$ cat src/rtl/comb_seq_ctrl.sv
// Four-operand serial collector feeding the compare/add datapath.
// Optional out_ready back-pressure enabled by COMB_SEQ_OUT_READY_EN.
module comb_seq_ctrl #(
  parameter int DATA_W  = 7,
  parameter int TIMEOUT = 15
) (
  input  logic              clk,
  input  logic              rst_n,
  input  logic              in_valid,
  input  logic [DATA_W-1:0] in_num,
`ifdef COMB_SEQ_OUT_READY_EN
  input  logic              out_ready,
`endif
  output logic              in_ready,
  output logic              busy,
  output logic              out_valid,
  output logic [DATA_W:0]   out_num0,
  output logic [DATA_W:0]   out_num1,
  output logic              err
);

  typedef enum logic [1:0] {
    IDLE = 2'd0,
    LOAD = 2'd1,
    CALC = 2'd2,
    OUT  = 2'd3
  } state_t;

  localparam logic [7:0] GAP_LAST = 8'(TIMEOUT - 1);

  state_t            state;
  logic [DATA_W-1:0] ops [4];
  logic [1:0]        idx;
  logic [7:0]        gap;

  logic [DATA_W-1:0] x, o, a, y;
  logic [DATA_W-1:0] l1, s1, l2, s2;
  logic [DATA_W:0]   sum_l, sum_s, gray_s;

  always_comb begin
    x = ops[0] ~^ ops[1];
    o = ops[1] | ops[3];
    a = ops[0] & ops[2];
    y = ops[2] ^ ops[3];
    l1 = o;
    s1 = x;
    if (x >= o) begin
      l1 = x;
      s1 = o;
    end
    l2 = y;
    s2 = a;
    if (a >= y) begin
      l2 = a;
      s2 = y;
    end
    sum_l  = {1'b0, l1} + {1'b0, l2};
    sum_s  = {1'b0, s1} + {1'b0, s2};
    gray_s = sum_s ^ (sum_s >> 1);
  end

  assign in_ready  = (state == IDLE) || (state == LOAD);
  assign busy      = (state != IDLE);
  assign out_valid = (state == OUT);

  always_ff @(posedge clk or negedge rst_n) begin
    if (!rst_n) begin
      state    <= IDLE;
      for (int i = 0; i < 4; i++) ops[i] <= '0;
      idx      <= '0;
      gap      <= '0;
      out_num0 <= '0;
      out_num1 <= '0;
      err      <= 1'b0;
    end else begin
      err <= 1'b0;
      unique case (state)
        IDLE: begin
          if (in_valid) begin
            ops[0] <= in_num;
            idx    <= 2'd1;
            gap    <= '0;
            state  <= LOAD;
          end
        end
        LOAD: begin
          if (in_valid) begin
            ops[idx] <= in_num;
            idx      <= idx + 2'd1;
            gap      <= '0;
            if (idx == 2'd3) state <= CALC;
          end else if (gap == GAP_LAST) begin
            // abort: the err cycle is already an IDLE cycle
            err   <= 1'b1;
            for (int i = 0; i < 4; i++) ops[i] <= '0;
            idx   <= '0;
            gap   <= '0;
            state <= IDLE;
          end else begin
            gap <= gap + 8'd1;
          end
        end
        CALC: begin
          out_num0 <= sum_l;
          out_num1 <= gray_s;
          state    <= OUT;
        end
        OUT: begin
`ifdef COMB_SEQ_OUT_READY_EN
          if (out_ready) state <= IDLE;
`else
          state <= IDLE;
`endif
        end
        default: state <= IDLE;
      endcase
    end
  end

endmodule

$ cat config.mk
export PLATFORM = asap7
export DESIGN_NAME = comb_seq_ctrl
export DESIGN_NICKNAME = d
export VERILOG_FILES = /design/src/rtl/comb_seq_ctrl.sv
export SDC_FILE = /design/constraint.sdc
export NUM_CORES = 1
export LEC_CHECK = 0
export BUFFER_PORTS_ARGS = -buffer_cell BUFx2_ASAP7_75t_R
export CORE_MARGIN = 1
export CORE_UTILIZATION = 40
export CORNER = TC
export CTS_CLUSTER_SIZE = 14
export DETAILED_ROUTE_END_ITERATION = 8
export SYNTH_ARGS = -nofsm -noshare
export SYNTH_HDL_FRONTEND = slang
export SYNTH_SLANG_ARGS = --single-unit
export TNS_END_PERCENT = 100
$ cat constraint.sdc
# times in ps, capacitances in fF
create_clock -name clk -period 1280 [get_ports clk]
set_input_delay 256 -clock clk [delete_from_list [all_inputs] [get_ports clk]]
set_output_delay 256 -clock clk [all_outputs]
set_load 3 [all_outputs]
==> results.md, run 1 <==
STA:
- Counting I/O delays and the setup requirement, the final critical path takes 649.4 ps.
- The number of endpoints failing setup at the final stage is 0.
- The worst max-slew margin expressed relative to the limit is 41.46%.
- The final worst-path setup slack is 630.6 ps.
- The final sum of negative setup slack is 0 ps.
- The pin slew with the least headroom to its limit is 187.3 ps.
- Setup repair after global routing left no endpoint under its margin.
- Dividing the final minimum period by the clock period gives 50.74%.
- Static timing analysis puts the maximum clock frequency at 1540 MHz.
- The number of slew-limit violations in the final report is 0.
- Between clock sinks in the finished design, the worst skew comes to 3.980 ps.
- The final number of hold-violating endpoints came to 0.

Route:
- For this run, design rule violations remaining after detail routing come to 0.
- For this block, the routed nets add up to 1473 microns of wire.
- In the routed layout, each cell is associated on average with a via count of 7.278.
- The count of nets left with antenna violations once routing finished came out at 0.
- The first routing iteration left 190 violations.
- Dividing the detail-routed wire length by the instance count gives 2.040 microns.
- For this block, the via count after detailed routing is 5255.
- The detailed-router iteration count before antenna repair is 4.

Power:
- Per report_power, the sequential group accounts for 18.6% of the total.
- In this run, the combinational gates consume 72.1% of the power.
- Total power for the finished layout comes to 503.5 uW.
- The internal portion of the total power is 276.8 uW.
- For this design the total switching power over the nets is 226.6 uW.
- The clock network is responsible for 9.3% of the overall power.
- The total leakage power is 0.06110 uW.
- The power density normalized to cell area is 6534 nW/um^2.
- The peak ir drop on the vdd network is 1.629 mV.
- Net switching is 45.00% of the power.

Final layout:
- Measured on the finished design, the core utilization comes to 45.12%.
- The top cell types in the final layout, fill and taps aside, are AO21x1_ASAP7_75t_R, DFFASRHQNx1_ASAP7_75t_R, TIEHIx1_ASAP7_75t_R.
- For this run, the number of standard cells in the final layout without fillers is 722.
- From synthesis to final layout, the design area changed by 9.898%.
- The filler cells instantiated in the layout total 895.
- The fraction of layout cells with a size suffix above 1 is 31.95%.
- The repair_antennas step left the layout with diodes totalling 0.
- The net total in the final layout is 634.
- Leaving out fill and tap cells, the most frequent cell in the layout is AO21x1_ASAP7_75t_R.

Critical path:
- The element type at the critical path start is a flop.
- The required arrival time at the worst endpoint is 1326 ps.
- The worst setup path is captured at a flop.
- The kind of critical path is flop to flop.
- The critical path goes through INVx1, OR3x1, AO22x1, AO32x1, AOI21x1, OA21x2, INVx1, FAx1, MAJx2, MAJx2, MAJx2, MAJx2, XNOR2x2, XOR2x2, OA21x2.
- The family with the most delay on the worst path is compound AO/OA/AOI/OAI gates.
- In this design, the critical path's most frequently occurring cell is MAJx2_ASAP7_75t_R.
- The critical path contains buffers and inverters numbering 2 combined.
- For this run, the slowest stage of the critical path takes 96 ps.
- The slowest stage of the critical path is the DFFASRHQNx1_ASAP7_75t_R cell.
- The arrival time of data at the critical path endpoint is 696 ps.
- The largest fanout of any net on the critical path is 20.

Logic synthesis:
- The share of flip-flops with an asynchronous set or reset after synthesis is 100.0%.
- The number of different library cells used by synthesis comes to 43.
- Synthesis produced 549 cells.
- After synthesis the cells add up to 70.12 sq um.
- The synthesized design contains 57 register bits.
- For this run, the number of Yosys warnings is 1.
- The top flip-flop cell by instance count after synthesis is DFFASRHQNx1_ASAP7_75t_R.
- A synthesized cell averages 0.1277 sq um.
- The sequential area share after synthesis is 30.82%.

Worst hold path:
- The path class of the tightest hold or removal check is flop to flop.

Placement:
- The placer's final routability congestion estimate is 0.5582.
- Buffers placed on the I/O ports in this run total 29.
- Prior to clock tree synthesis, the placed netlist has a worst setup slack of 637.0 ps.
- The post-placement cell count is 706.
- The post-detailed-placement half-perimeter wirelength is 1134 microns.

CTS:
- The number of buffers inserted for hold repair after clock tree synthesis is 0.
- The post-CTS resize count is 0.
- The root cell of the clock tree is BUFx4_ASAP7_75t_R.
- The clock input transition at the sequential cells of the worst setup and hold paths is 23 ps.
- The clock net in this run drives a total of 57 sinks.
- The buffers inserted during post-CTS setup optimization is 0.
- TritonCTS built the clock tree.
- The total CTS buffers is 9.
- The later pin in the worst-skew pair is clocked with a latency of 63 ps.
- The deepest clock path buffer count is 2.
- CTS built an H-tree with a depth of 3.

Die:
- The starting density of the core is 41.06%.
- The core region area is 170.8 sq um.
- From bottom edge to top edge, the die measures 15.24 microns.
- From left edge to right edge, the die measures 15.24 microns.
- The number of standard-cell rows in the floorplan is 48.
- The die covers 232.2 sq um.
- The I/O pin count is 30.

GRT:
- For this run the aggregate overflow at the end of global routing stands at 0.
- The via count of the first global-routing pass came to 4731.
- The first global-routing pass estimated 2367 microns of wire.
- The total global routing track utilization is 7.986%.
- The largest net degree at the start of global routing is 58.

Run status:
- The run finished with clean final reports.

Job:
- The number of maximum-capacitance violations is 0.
cells in the mapped netlist (all sizes together), types with 2 or more instances:
cell | count | area, sq um
AO21 | 81 | 7.086
INV | 60 | 2.799
DFFASRHQN | 57 | 21.61
AND2 | 43 | 3.762
NAND2 | 43 | 3.762
AND3 | 33 | 2.887
OA21 | 30 | 3.062
BUF | 25 | 2.420
AND4 | 23 | 2.347
XNOR2 | 18 | 2.916
OR3 | 15 | 1.312
AO32 | 12 | 1.400
MAJ | 12 | 1.575
XOR2 | 12 | 1.925
AO221 | 10 | 1.458
OR2 | 10 | 0.8748
OA211 | 9 | 1.050
NOR2 | 8 | 0.6998
AO22 | 6 | 0.7873
AOI21 | 6 | 0.6998
AOI22 | 5 | 0.7290
OAI21 | 5 | 0.5832
AO211 | 4 | 0.9331
OA22 | 4 | 0.5832
AOI211 | 3 | 0.5249
FA | 3 | 0.6124
AND5 | 2 | 0.2333
OAI22 | 2 | 0.2916
worst register-to-register path: cells and delay by family (launching register included):
family,cells,stage delay (ps)
xor gates and xnor gates,2,73
and+or+nand+nor,1,35
buffers and inverters,2,58
AOI/OAI and AO/OA,5,228
DFF,1,96
adders and majority gates,5,142
power groups by stage:
stage / Sequential (uW) / Combinational, uW / Clock, uW
4_1_cts: 93.4 / 363 / 47.8
3_5_place_dp: 94.8 / 362 / 0
2_1_floorplan: 82.8 / 344 / 0
6_report: 93.6 / 363 / 46.8
3_3_place_gp: 94.3 / 360 / 0
5_1_grt: 95.1 / 380 / 49.7
cell families (layout without fill, tap and decap cells):
kind of cell | Yosys count | after routing | share of synthesized area, %
buffers and inverters | 85 | 106 | 7.444
other | 1 | 57 | 0.06238
AO/OA/AOI/OAI | 181 | 181 | 28.38
AND/OR/NAND/NOR | 180 | 180 | 23.27
flip-flops | 57 | 57 | 30.82
adder cells (fa/ha/maj) | 15 | 15 | 3.119
XOR/XNOR | 30 | 30 | 6.904
registers in the layout (all words and copies together) (netlist names):
register / cells
err: 1
gap: 8
idx: 2
ops: 28
out_num0: 8
out_num1: 8
state: 2
through the flow:
stage	cell area (sq um)	hold slack [ps]
6_report	77.06	69.96
5_1_grt	77.06	72.59
4_1_cts	77.06	71.13
3_5_place_dp	75.15	71.78
3_3_place_gp	75.15	70.18
2_1_floorplan	72.56	70.75
metal layers:
metal	wire (microns)	global-route usage [%]
M7	0	0
M6	0	0
M5	26	2.234
M4	144	2.422
M3	692	15.06
M2	610	19.40
area by class of cell:
class | count | area (sq um) | area share [%]
repair buffers | 30 | 2.202 | 2.857
inverters | 60 | 2.799 | 3.633
multi-input cells | 406 | 43.24 | 56.12
clock inverters | 4 | 0.3791 | 0.4920
well taps | 96 | 2.799 | 3.633
clock buffers | 12 | 1.531 | 1.987
flip-flops and latches | 57 | 21.61 | 28.04
tie cells | 57 | 2.493 | 3.236
path summary, 6_finish.rpt:
check	startpoint	slack, ps	end	cells past startpoint
worst max-delay path	ops[14]$_DFFE_PN0P_	631	out_num1[5]$_DFFE_PN0P_	15
worst min register to register	out_num1[0]$_DFFE_PN0P_	70	out_num1[0]$_DFFE_PN0P_	2
max in group asynchronous	rst_n	1000	ops[21]$_DFFE_PN0P_	2
worst max register to register	ops[14]$_DFFE_PN0P_	631	out_num1[5]$_DFFE_PN0P_	15
worst min-delay path	out_num1[0]$_DFFE_PN0P_	70	out_num1[0]$_DFFE_PN0P_	2
min in group asynchronous	rst_n	226	out_num1[6]$_DFFE_PN0P_	2
No activity file was read; power rests on OpenSTA's default activity.
==> run 2, diff against run 1 <==
- ABC_AREA: unset -> 1
- clock period: 1280 -> 610 ps (I/O delays scaled with it)
==> run 2 against run 1 <==
Effect of this change: sequential share of layout area shrank 1.9 points; sequential cell count did not move; synthesized area up 7.3%; cell count is 11% higher; non-clock buffer count is 7 higher; register-to-register slack lost 580 ps; clock-buffer cell count unchanged; via count decreased by 5.1%.
==> results.md, run 2 <==
Logic synthesis:
- The count of unique library cells instantiated by Yosys is 39 (was 43).
- The fraction of the mapped netlist area in compound gates is 20.22% (was 28.38%).
- The post-synthesis share of cell area spent on and, or, nand and nor gates is 30.18% (was 23.27%).
- The adder-cell area share of the yosys netlist is 0.8136% (was 3.119%).
- The portion of synthesized cell area occupied by the leading cell type is 28.71% (was 30.82%).
- The sequential area share after synthesis was 28.71% (was 30.82%).
- Top cells by area, synth: DFFASRHQNx1_ASAP7_75t_R, OAI21x1_ASAP7_75t_R, NOR2x1_ASAP7_75t_R (was DFFASRHQNx1_ASAP7_75t_R, AO21x1_ASAP7_75t_R, AND2x2_ASAP7_75t_R).
- The combinational family with the most area after synthesis is simple AND/OR/NAND/NOR gates (was compound AO/OA/AOI/OAI gates).
- The top flip-flop cell by instance count after synthesis is DFFASRHQNx1_ASAP7_75t_R (unchanged).
- The total of warnings raised by yosys came to 1 (unchanged).
- The top cell type by total area after synthesis is DFFASRHQNx1_ASAP7_75t_R (unchanged).
- The synthesized area was 75.26 sq um (was 70.12 sq um).
- The register bit total from synthesis is 57 (unchanged).
- Leading post-synthesis cells by instance count: INVx1_ASAP7_75t_R, NOR2x1_ASAP7_75t_R, DFFASRHQNx1_ASAP7_75t_R, OAI21x1_ASAP7_75t_R, NAND2x1_ASAP7_75t_R (was AO21x1_ASAP7_75t_R, DFFASRHQNx1_ASAP7_75t_R, INVx1_ASAP7_75t_R).
- The share of flip-flops with an asynchronous set or reset after synthesis is 100.0% (unchanged).
- The instance count of the mapped netlist is 613 (was 549).
- The synthesized area divided by synthesized cell count is 0.1228 sq um (was 0.1277 sq um).
- The area share of xor/xnor cells in the synthesized design came to 9.764% (was 6.904%).
- The leading cell type by number of instances after synthesis is INVx1_ASAP7_75t_R (was AO21x1_ASAP7_75t_R).

Route:
- The routed length per instance is 1.743 microns (was 2.040 microns).
- The total wire length after detailed routing is 1391 microns (was 1473 microns).
- The initial DRC count came to 72 (was 190).
- The detailed-router iteration count before antenna repair is 3 (was 4).
- The number of nets with antenna violations after detailed routing was 0 (unchanged).
- The length of routed M3 wiring is 707 microns (was 692 microns).
- The ratio of routed vias to standard cells is 6.252 (was 7.278).
- The detailed-routed wire length on M4 is 87 microns (was 144 microns).
- The M2 layer wirelength in the final routing was 568 microns (was 610 microns).
- The remaining routing DRC violations is 0 (unchanged).
- The vias after detailed routing is 4989 (was 5255).

Run status:
- Run status: finished, final reports clean (unchanged).

CTS:
- The root cell of the clock tree was BUFx4_ASAP7_75t_R (unchanged).
- The number of buffers inserted for hold repair after clock tree synthesis is 0 (unchanged).
- The number of clock sinks is 57 (unchanged).
- The deepest clock path buffer count was 2 (unchanged).
- The insertion delay to the later sink of the worst-skew pair was 64 ps (was 63 ps).
- The buffers inserted during post-CTS setup optimization was 0 (unchanged).
- The number of H-tree levels came to 3 (unchanged).
- The post-CTS resize count came to 0 (unchanged).
- The total CTS buffers is 9 (unchanged).
- The clock input transition at the sequential cells of the worst setup and hold paths is 22 ps (was 23 ps).
- The clock tree from TritonCTS is done (unchanged).

STA:
- The final period demand of the worst path is 563.3 ps (was 649.4 ps).
- The number of slew-limit violations in the final report came to 0 (unchanged).
- The pin slew with the least headroom to its limit is 246.6 ps (was 187.3 ps).
- The final number of hold-violating endpoints came to 0 (unchanged).
- The worst max-slew margin expressed relative to the limit is 22.94% (was 41.46%).
- The final clock skew is 5.276 ps (was 3.980 ps).
- The maximum clock frequency came to 1775 MHz (was 1540 MHz).
- The number of endpoints failing setup at the final stage is 0 (unchanged).
- The final sum of negative setup slack is 0 ps (unchanged).
- RSZ-0062 raised after global routing: false (unchanged).
- The final worst-path cycle share is 92.35% (was 50.74%).

Final layout:
- The final standard cell utilization of the core came to 44.86% (was 45.12%).
- The number of filler cells placed in the layout came to 975 (was 895).
- The fraction of layout cells with a size suffix above 1 was 19.77% (was 31.95%).
- The flip-flop count of the largest register after layout was 28 (unchanged).
- The area overhead of the layout relative to synthesis is 9.938% (was 9.898%).
- The diode insertion count for antenna repair is 0 (unchanged).
- The net total in the final layout is 707 (was 634).
- The most common library cell in the layout ignoring fill and taps is INVx1_ASAP7_75t_R (was AO21x1_ASAP7_75t_R).
- Commonest cells after routing, fill and taps aside: INVx1_ASAP7_75t_R, NOR2x1_ASAP7_75t_R, OAI21x1_ASAP7_75t_R, DFFASRHQNx1_ASAP7_75t_R, TIEHIx1_ASAP7_75t_R (was AO21x1_ASAP7_75t_R, DFFASRHQNx1_ASAP7_75t_R, TIEHIx1_ASAP7_75t_R).
- The register with the highest flop count is ops (unchanged).

Die:
- The area enclosed by the die boundary came to 247.0 sq um (was 232.2 sq um).
- The number of standard-cell rows in the floorplan came to 50 (was 48).
- The starting density of the core came to 40.81% (was 41.06%).
- The I/O pin count is 30 (unchanged).
- The x dimension of the die is 15.72 microns (was 15.24 microns).
- The core region area was 184.4 sq um (was 170.8 sq um).
- The floorplan die height is 15.72 microns (was 15.24 microns).

GRT:
- The total global routing track utilization is 7.232% (was 7.986%).
- The largest net degree at the start of global routing is 58 (unchanged).
- The overflow left after global routing is 0 (unchanged).
- The wire length of the first global-routing pass is 2290 microns (was 2367 microns).
- The via count of the first global-routing pass is 4810 (was 4731).

Critical path:
- The kind of critical path was flop to flop (unchanged).
- The arrival time of data at the critical path endpoint is 606 ps (was 696 ps).
- Ordered list of cells on the worst path: INVx1, NOR2x1, OAI21x1, OAI21x1, OAI21x1, INVx5, NAND2x2, BUFx3, NOR2x1, AO21x1, NOR2x1, FAx1, INVx1, FAx1, OR3x1, NAND2x1, XNOR2x1, AOI21x1 (was INVx1, OR3x1, AO22x1, AO32x1, AOI21x1, OA21x2, INVx1, FAx1, MAJx2, MAJx2, MAJx2, MAJx2, XNOR2x2, XOR2x2, OA21x2).
- The element type at the critical path start is a flop (unchanged).
- The slowest library cell on the worst path is DFFASRHQNx1_ASAP7_75t_R (unchanged).
- The category of the worst setup path capture point is a flop (unchanged).
- The delay of the slowest cell on the worst path is 83 ps (was 96 ps).
- The required arrival time at the worst endpoint was 653 ps (was 1326 ps).
- The largest fanout of any net on the critical path is 9 (was 20).

Worst hold path:
- The class of the worst hold path was flop to flop (unchanged).

Placement:
- The placer's final routability congestion estimate is 0.5687 (was 0.5582).
- The post-detailed-placement half-perimeter wirelength came to 1180 microns (was 1134 microns).
- The number of port buffers was 29 (unchanged).

Job:
- The number of maximum-capacitance violations came to 0 (unchanged).
==> run 2: cell count changes after synthesis, sizes merged, moves of 18 or more <==
| cell | delta |
|---|---|
| NAND2 | +24 |
| INV | +56 |
| AND3 | -18 |
| AO21 | -33 |
| AND2 | -30 |
| OAI21 | +52 |
| NOR2 | +67 |
| OA21 | -24 |
| AOI21 | +18 |
| XOR2 | +20 |
==> run 2: routing by layer <==
layer / up-vias / share of wire, % / track usage (%)
M1: 2025 / - / -
M2: 2770 / 41 / 16.47
M3: 173 / 51 / 14.88
M4: 21 / 6.3 / 2.052
M5: 0 / 1.9 / 1.700
M6: 0 / 0 / 0
M7: - / 0 / 0
==> run 2: final timing paths <==
check	start	endpoint	slack, ps	cells past startpoint
max	ops[13]$_DFFE_PN0P_	out_num0[5]$_DFFE_PN0P_	47	18
min reg2reg	ops[0]$_DFFE_PN0P_	ops[0]$_DFFE_PN0P_	63	1
min	ops[0]$_DFFE_PN0P_	ops[0]$_DFFE_PN0P_	63	1
max in group asynchronous	rst_n	ops[19]$_DFFE_PN0P_	452	2
max reg2reg	ops[13]$_DFFE_PN0P_	out_num0[5]$_DFFE_PN0P_	47	18
min in group asynchronous	rst_n	out_num1[7]$_DFFE_PN0P_	81	2
==> run 2: metrics by stage <==
stage          cells  setup slack (ps)  cell area (sq um)  hold WS (ps)
5_1_grt          798             19.29              82.74         64.83
3_5_place_dp     783             48.43              80.99         63.98
3_3_place_gp     783             60.86              80.99         63.04
6_report         798             46.69              82.74         63.04
4_1_cts          798             47.03              82.74         63.34
2_1_floorplan    669             88.96              77.71         60.40
==> run 2: kinds of logic after synthesis <==
| family | after synthesis |
|---|---|
| simple gates | 226 |
| compound gates | 142 |
| buf+inv | 139 |
| flops | 57 |
| xor+xnor | 45 |
| fa+ha+maj | 3 |
| other cells | 1 |
==> run 2: cell type report <==
| class | instances | area [sq um] | area share (%) |
|---|---|---|---|
| timing repair buffer | 37 | 2.814 | 3.401 |
| inverter | 116 | 5.263 | 6.361 |
| multi-input combinational | 416 | 45.90 | 55.47 |
| tie | 57 | 2.493 | 3.013 |
| tap | 100 | 2.916 | 3.524 |
| clock inverter | 3 | 0.2770 | 0.3348 |
| clock buffer | 12 | 1.473 | 1.780 |
| sequential | 57 | 21.61 | 26.11 |
==> run 2: critical path, delay by kind of cell (launching register included) <==
kind	cells	cell delay [ps]
and+or+nand+nor	6	139
AOI/OAI and AO/OA	5	130
buffers and inverters	4	120
DFF	1	83
adders and majority gates	2	53
xor gates and xnor gates	1	13
Power of run 2 is left out: the tool's default activity adds up to more than one toggle a clock period on the data nets, which glitch-free logic cannot reach.
==> run 3, diff against run 2 <==
- clock period: 610 -> 650 ps (I/O delays scaled with it)
==> run 3 against run 2 <==
Effect of this change: non-clock buffer count decreased by 7; utilization decreased by 0.30 points; cell area decreased by 0.67%; via count increased by 0.16%; clock-buffer cell count increased by 1; routed wire length decreased by 0.14%; sequential share of layout area increased by 0.18 points; setup slack improved by 22 ps; register-to-register slack improved by 22 ps; first-iteration DRC count increased by 65%.
==> results.md, run 3 (synthesized netlist as in run 2, its figures left out) <==
STA:
- The final sum of negative setup slack is 0 ps (unchanged).
- RSZ-0062 raised after global routing: false (unchanged).
- The final worst-path cycle share is 89.41% (was 92.35%).
- The worst max-slew margin expressed relative to the limit is 28.08% (was 22.94%).
- The maximum clock frequency is 1721 MHz (was 1775 MHz).
- The pin slew with the least headroom to its limit is 230.1 ps (was 246.6 ps).
- The number of endpoints failing setup at the final stage was 0 (unchanged).
- The final clock skew came to 4.738 ps (was 5.276 ps).
- The final period demand of the worst path was 581.2 ps (was 563.3 ps).
- The final number of hold-violating endpoints is 0 (unchanged).
- The number of slew-limit violations in the final report was 0 (unchanged).

GRT:
- The overflow left after global routing is 0 (unchanged).
- The total global routing track utilization is 7.264% (was 7.232%).
- The wire length of the first global-routing pass is 2301 microns (was 2290 microns).
- The via count of the first global-routing pass was 4728 (was 4810).
- The largest net degree at the start of global routing was 58 (unchanged).

Route:
- The initial DRC count is 119 (was 72).
- The routed length per instance came to 1.754 microns (was 1.743 microns).
- The remaining routing DRC violations is 0 (unchanged).
- The detailed-router iteration count before antenna repair is 4 (was 3).
- The number of nets with antenna violations after detailed routing was 0 (unchanged).
- The ratio of routed vias to standard cells came to 6.309 (was 6.252).
- The vias after detailed routing was 4997 (was 4989).
- The total wire length after detailed routing came to 1389 microns (was 1391 microns).

Placement:
- The placer's final routability congestion estimate is 0.5808 (was 0.5687).
- The number of port buffers is 29 (unchanged).
- The post-detailed-placement half-perimeter wirelength is 1182 microns (was 1180 microns).

Critical path:
- The arrival time of data at the critical path endpoint was 621 ps (was 606 ps).
- The slack of the worst reg-to-reg path came to 69 ps (was 47 ps).
- The startpoint of the lowest-slack register-to-register path is ops[27]$_DFFE_PN0P_ (was ops[13]$_DFFE_PN0P_).
- The sum of buffers and inverters on the critical path is 4 (unchanged).
- The kind of critical path was flop to flop (unchanged).
- The most frequent cell on the critical path is OAI21x1_ASAP7_75t_R.
- The largest fanout of any net on the critical path is 15 (was 9).
- The category of the worst setup path capture point is a flop (unchanged).
- The delay of the slowest cell on the worst path is 103 ps (was 83 ps).
- The required arrival time at the worst endpoint is 690 ps (was 653 ps).
- The endpoint of the lowest-slack register-to-register path is out_num1[4]$_DFFE_PN0P_ (was out_num0[5]$_DFFE_PN0P_).
- The family with the most delay on the worst path is compound AO/OA/AOI/OAI gates (was simple AND/OR/NAND/NOR gates).
- The slowest library cell on the worst path is DFFASRHQNx1_ASAP7_75t_R (unchanged).
- The count of cells along the worst register-to-register path is 18 (unchanged).
- The element type at the critical path start is a flop (unchanged).
- Ordered list of cells on the worst path: NOR2x2, NAND2x2, OAI21x1, OAI21x1, OAI21x1, INVx5, NAND2x2, INVx2, OAI21x1, INVx1, FAx1, INVx1, AOI21x1, NAND2x1, NAND2x1, XOR2x2, XOR2x1, OAI21x1 (was INVx1, NOR2x1, OAI21x1, OAI21x1, OAI21x1, INVx5, NAND2x2, BUFx3, NOR2x1, AO21x1, NOR2x1, FAx1, INVx1, FAx1, OR3x1, NAND2x1, XNOR2x1, AOI21x1).

CTS:
- The insertion delay to the later sink of the worst-skew pair is 63 ps (was 64 ps).
- The post-CTS resize count was 0 (unchanged).
- The clock tree from TritonCTS was done (unchanged).
- The deepest clock path buffer count is 2 (unchanged).
- The number of clock sinks came to 57 (unchanged).
- The buffers inserted during post-CTS setup optimization is 0 (unchanged).
- The number of H-tree levels came to 3 (unchanged).
- The number of buffers inserted for hold repair after clock tree synthesis is 0 (unchanged).
- The total CTS buffers is 9 (unchanged).
- The clock input transition at the sequential cells of the worst setup and hold paths was 22 ps (about the same).
- The root cell of the clock tree is BUFx4_ASAP7_75t_R (unchanged).

Die:
- The number of standard-cell rows in the floorplan is 50 (unchanged).
- The floorplan die height is 15.72 microns (unchanged).
- The I/O pin count is 30 (unchanged).
- The area enclosed by the die boundary is 247.0 sq um (unchanged).
- The starting density of the core is 40.81% (unchanged).
- The x dimension of the die is 15.72 microns (unchanged).
- The core region area is 184.4 sq um (unchanged).

Final layout:
- The diode insertion count for antenna repair was 0 (unchanged).
- The register with the highest flop count is ops (unchanged).
- The flip-flop count of the largest register after layout is 28 (unchanged).
- The net total in the final layout is 700 (was 707).
- The fraction of layout cells with a size suffix above 1 was 19.08% (was 19.77%).
- The most common library cell in the layout ignoring fill and taps was INVx1_ASAP7_75t_R (unchanged).
- The area overhead of the layout relative to synthesis is 9.202% (was 9.938%).
- Commonest cells after routing, fill and taps aside: INVx1_ASAP7_75t_R, NOR2x1_ASAP7_75t_R, OAI21x1_ASAP7_75t_R, DFFASRHQNx1_ASAP7_75t_R, TIEHIx1_ASAP7_75t_R (unchanged).

Worst hold path:
- The depth of the worst hold-timing path is 1 (unchanged).
- The class of the worst hold path is flop to flop (unchanged).
- The launch instance of the worst min-delay path is ops[0]$_DFFE_PN0P_ (unchanged).
- The worst-case hold path end point was ops[0]$_DFFE_PN0P_ (unchanged).

Job:
- The number of maximum-capacitance violations is 0 (unchanged).

Run status:
- Run status: finished, final reports clean (unchanged).
-- run 3: cell types whose count changed in the layout (fill, tap and decap cells not counted), sizes merged --
cell | before | now
BUF | 49 | 43
-- run 3: final cells by class --
type	instances	area (sq um)
Multi-Input combinational cell	416	45.90
Sequential cell	57	21.61
Timing Repair Buffer	30	2.202
Tap cell	100	2.916
Fill cell	943	102.3
Clock inverter	3	0.2624
Tie cell	57	2.493
Inverter	116	5.263
Clock buffer	13	1.545
-- run 3: worst max-delay path by stage --
| stage | from | depth (start not counted) | to |
|---|---|---|---|
| finish | ops[27]$_DFFE_PN0P_ | 18 | out_num1[4]$_DFFE_PN0P_ |
| global route | ops[27]$_DFFE_PN0P_ | 18 | out_num1[4]$_DFFE_PN0P_ |
| CTS | ops[27]$_DFFE_PN0P_ | 18 | out_num1[4]$_DFFE_PN0P_ |
| detailed placement | ops[27]$_DFFE_PN0P_ | 18 | out_num1[3]$_DFFE_PN0P_ |
| global placement | ops[27]$_DFFE_PN0P_ | 18 | out_num1[4]$_DFFE_PN0P_ |
| floorplan | ops[13]$_DFFE_PN0P_ | 18 | out_num1[4]$_DFFE_PN0P_ |
-- run 3: stage by stage --
step	worst slack, ps	area [sq um]	instances	util, %	hold slack [ps]
after global placement	83.98	80.38	776	43.58	62.84
final	68.84	82.19	792	44.56	63.23
after detailed placement	74.13	80.38	776	43.58	63.44
after global routing	38.19	82.19	792	44.56	65.37
after floorplan	129.0	77.71	669	-	60.40
after CTS	69.54	82.19	792	44.56	62.92
-- run 3: routing by layer --
layer | routed length (microns) | GRT usage [%] | share of wire (%) | up-vias
M7 | 0 | 0 | 0 | -
M6 | 0 | 0 | 0 | 0
M5 | 25 | 1.633 | 1.8 | 0
M4 | 78 | 2.052 | 5.6 | 30
M3 | 716 | 14.93 | 52 | 179
M2 | 569 | 16.65 | 41 | 2770
M1 | - | - | - | 2018
Power of run 3 is left out for the same reason.
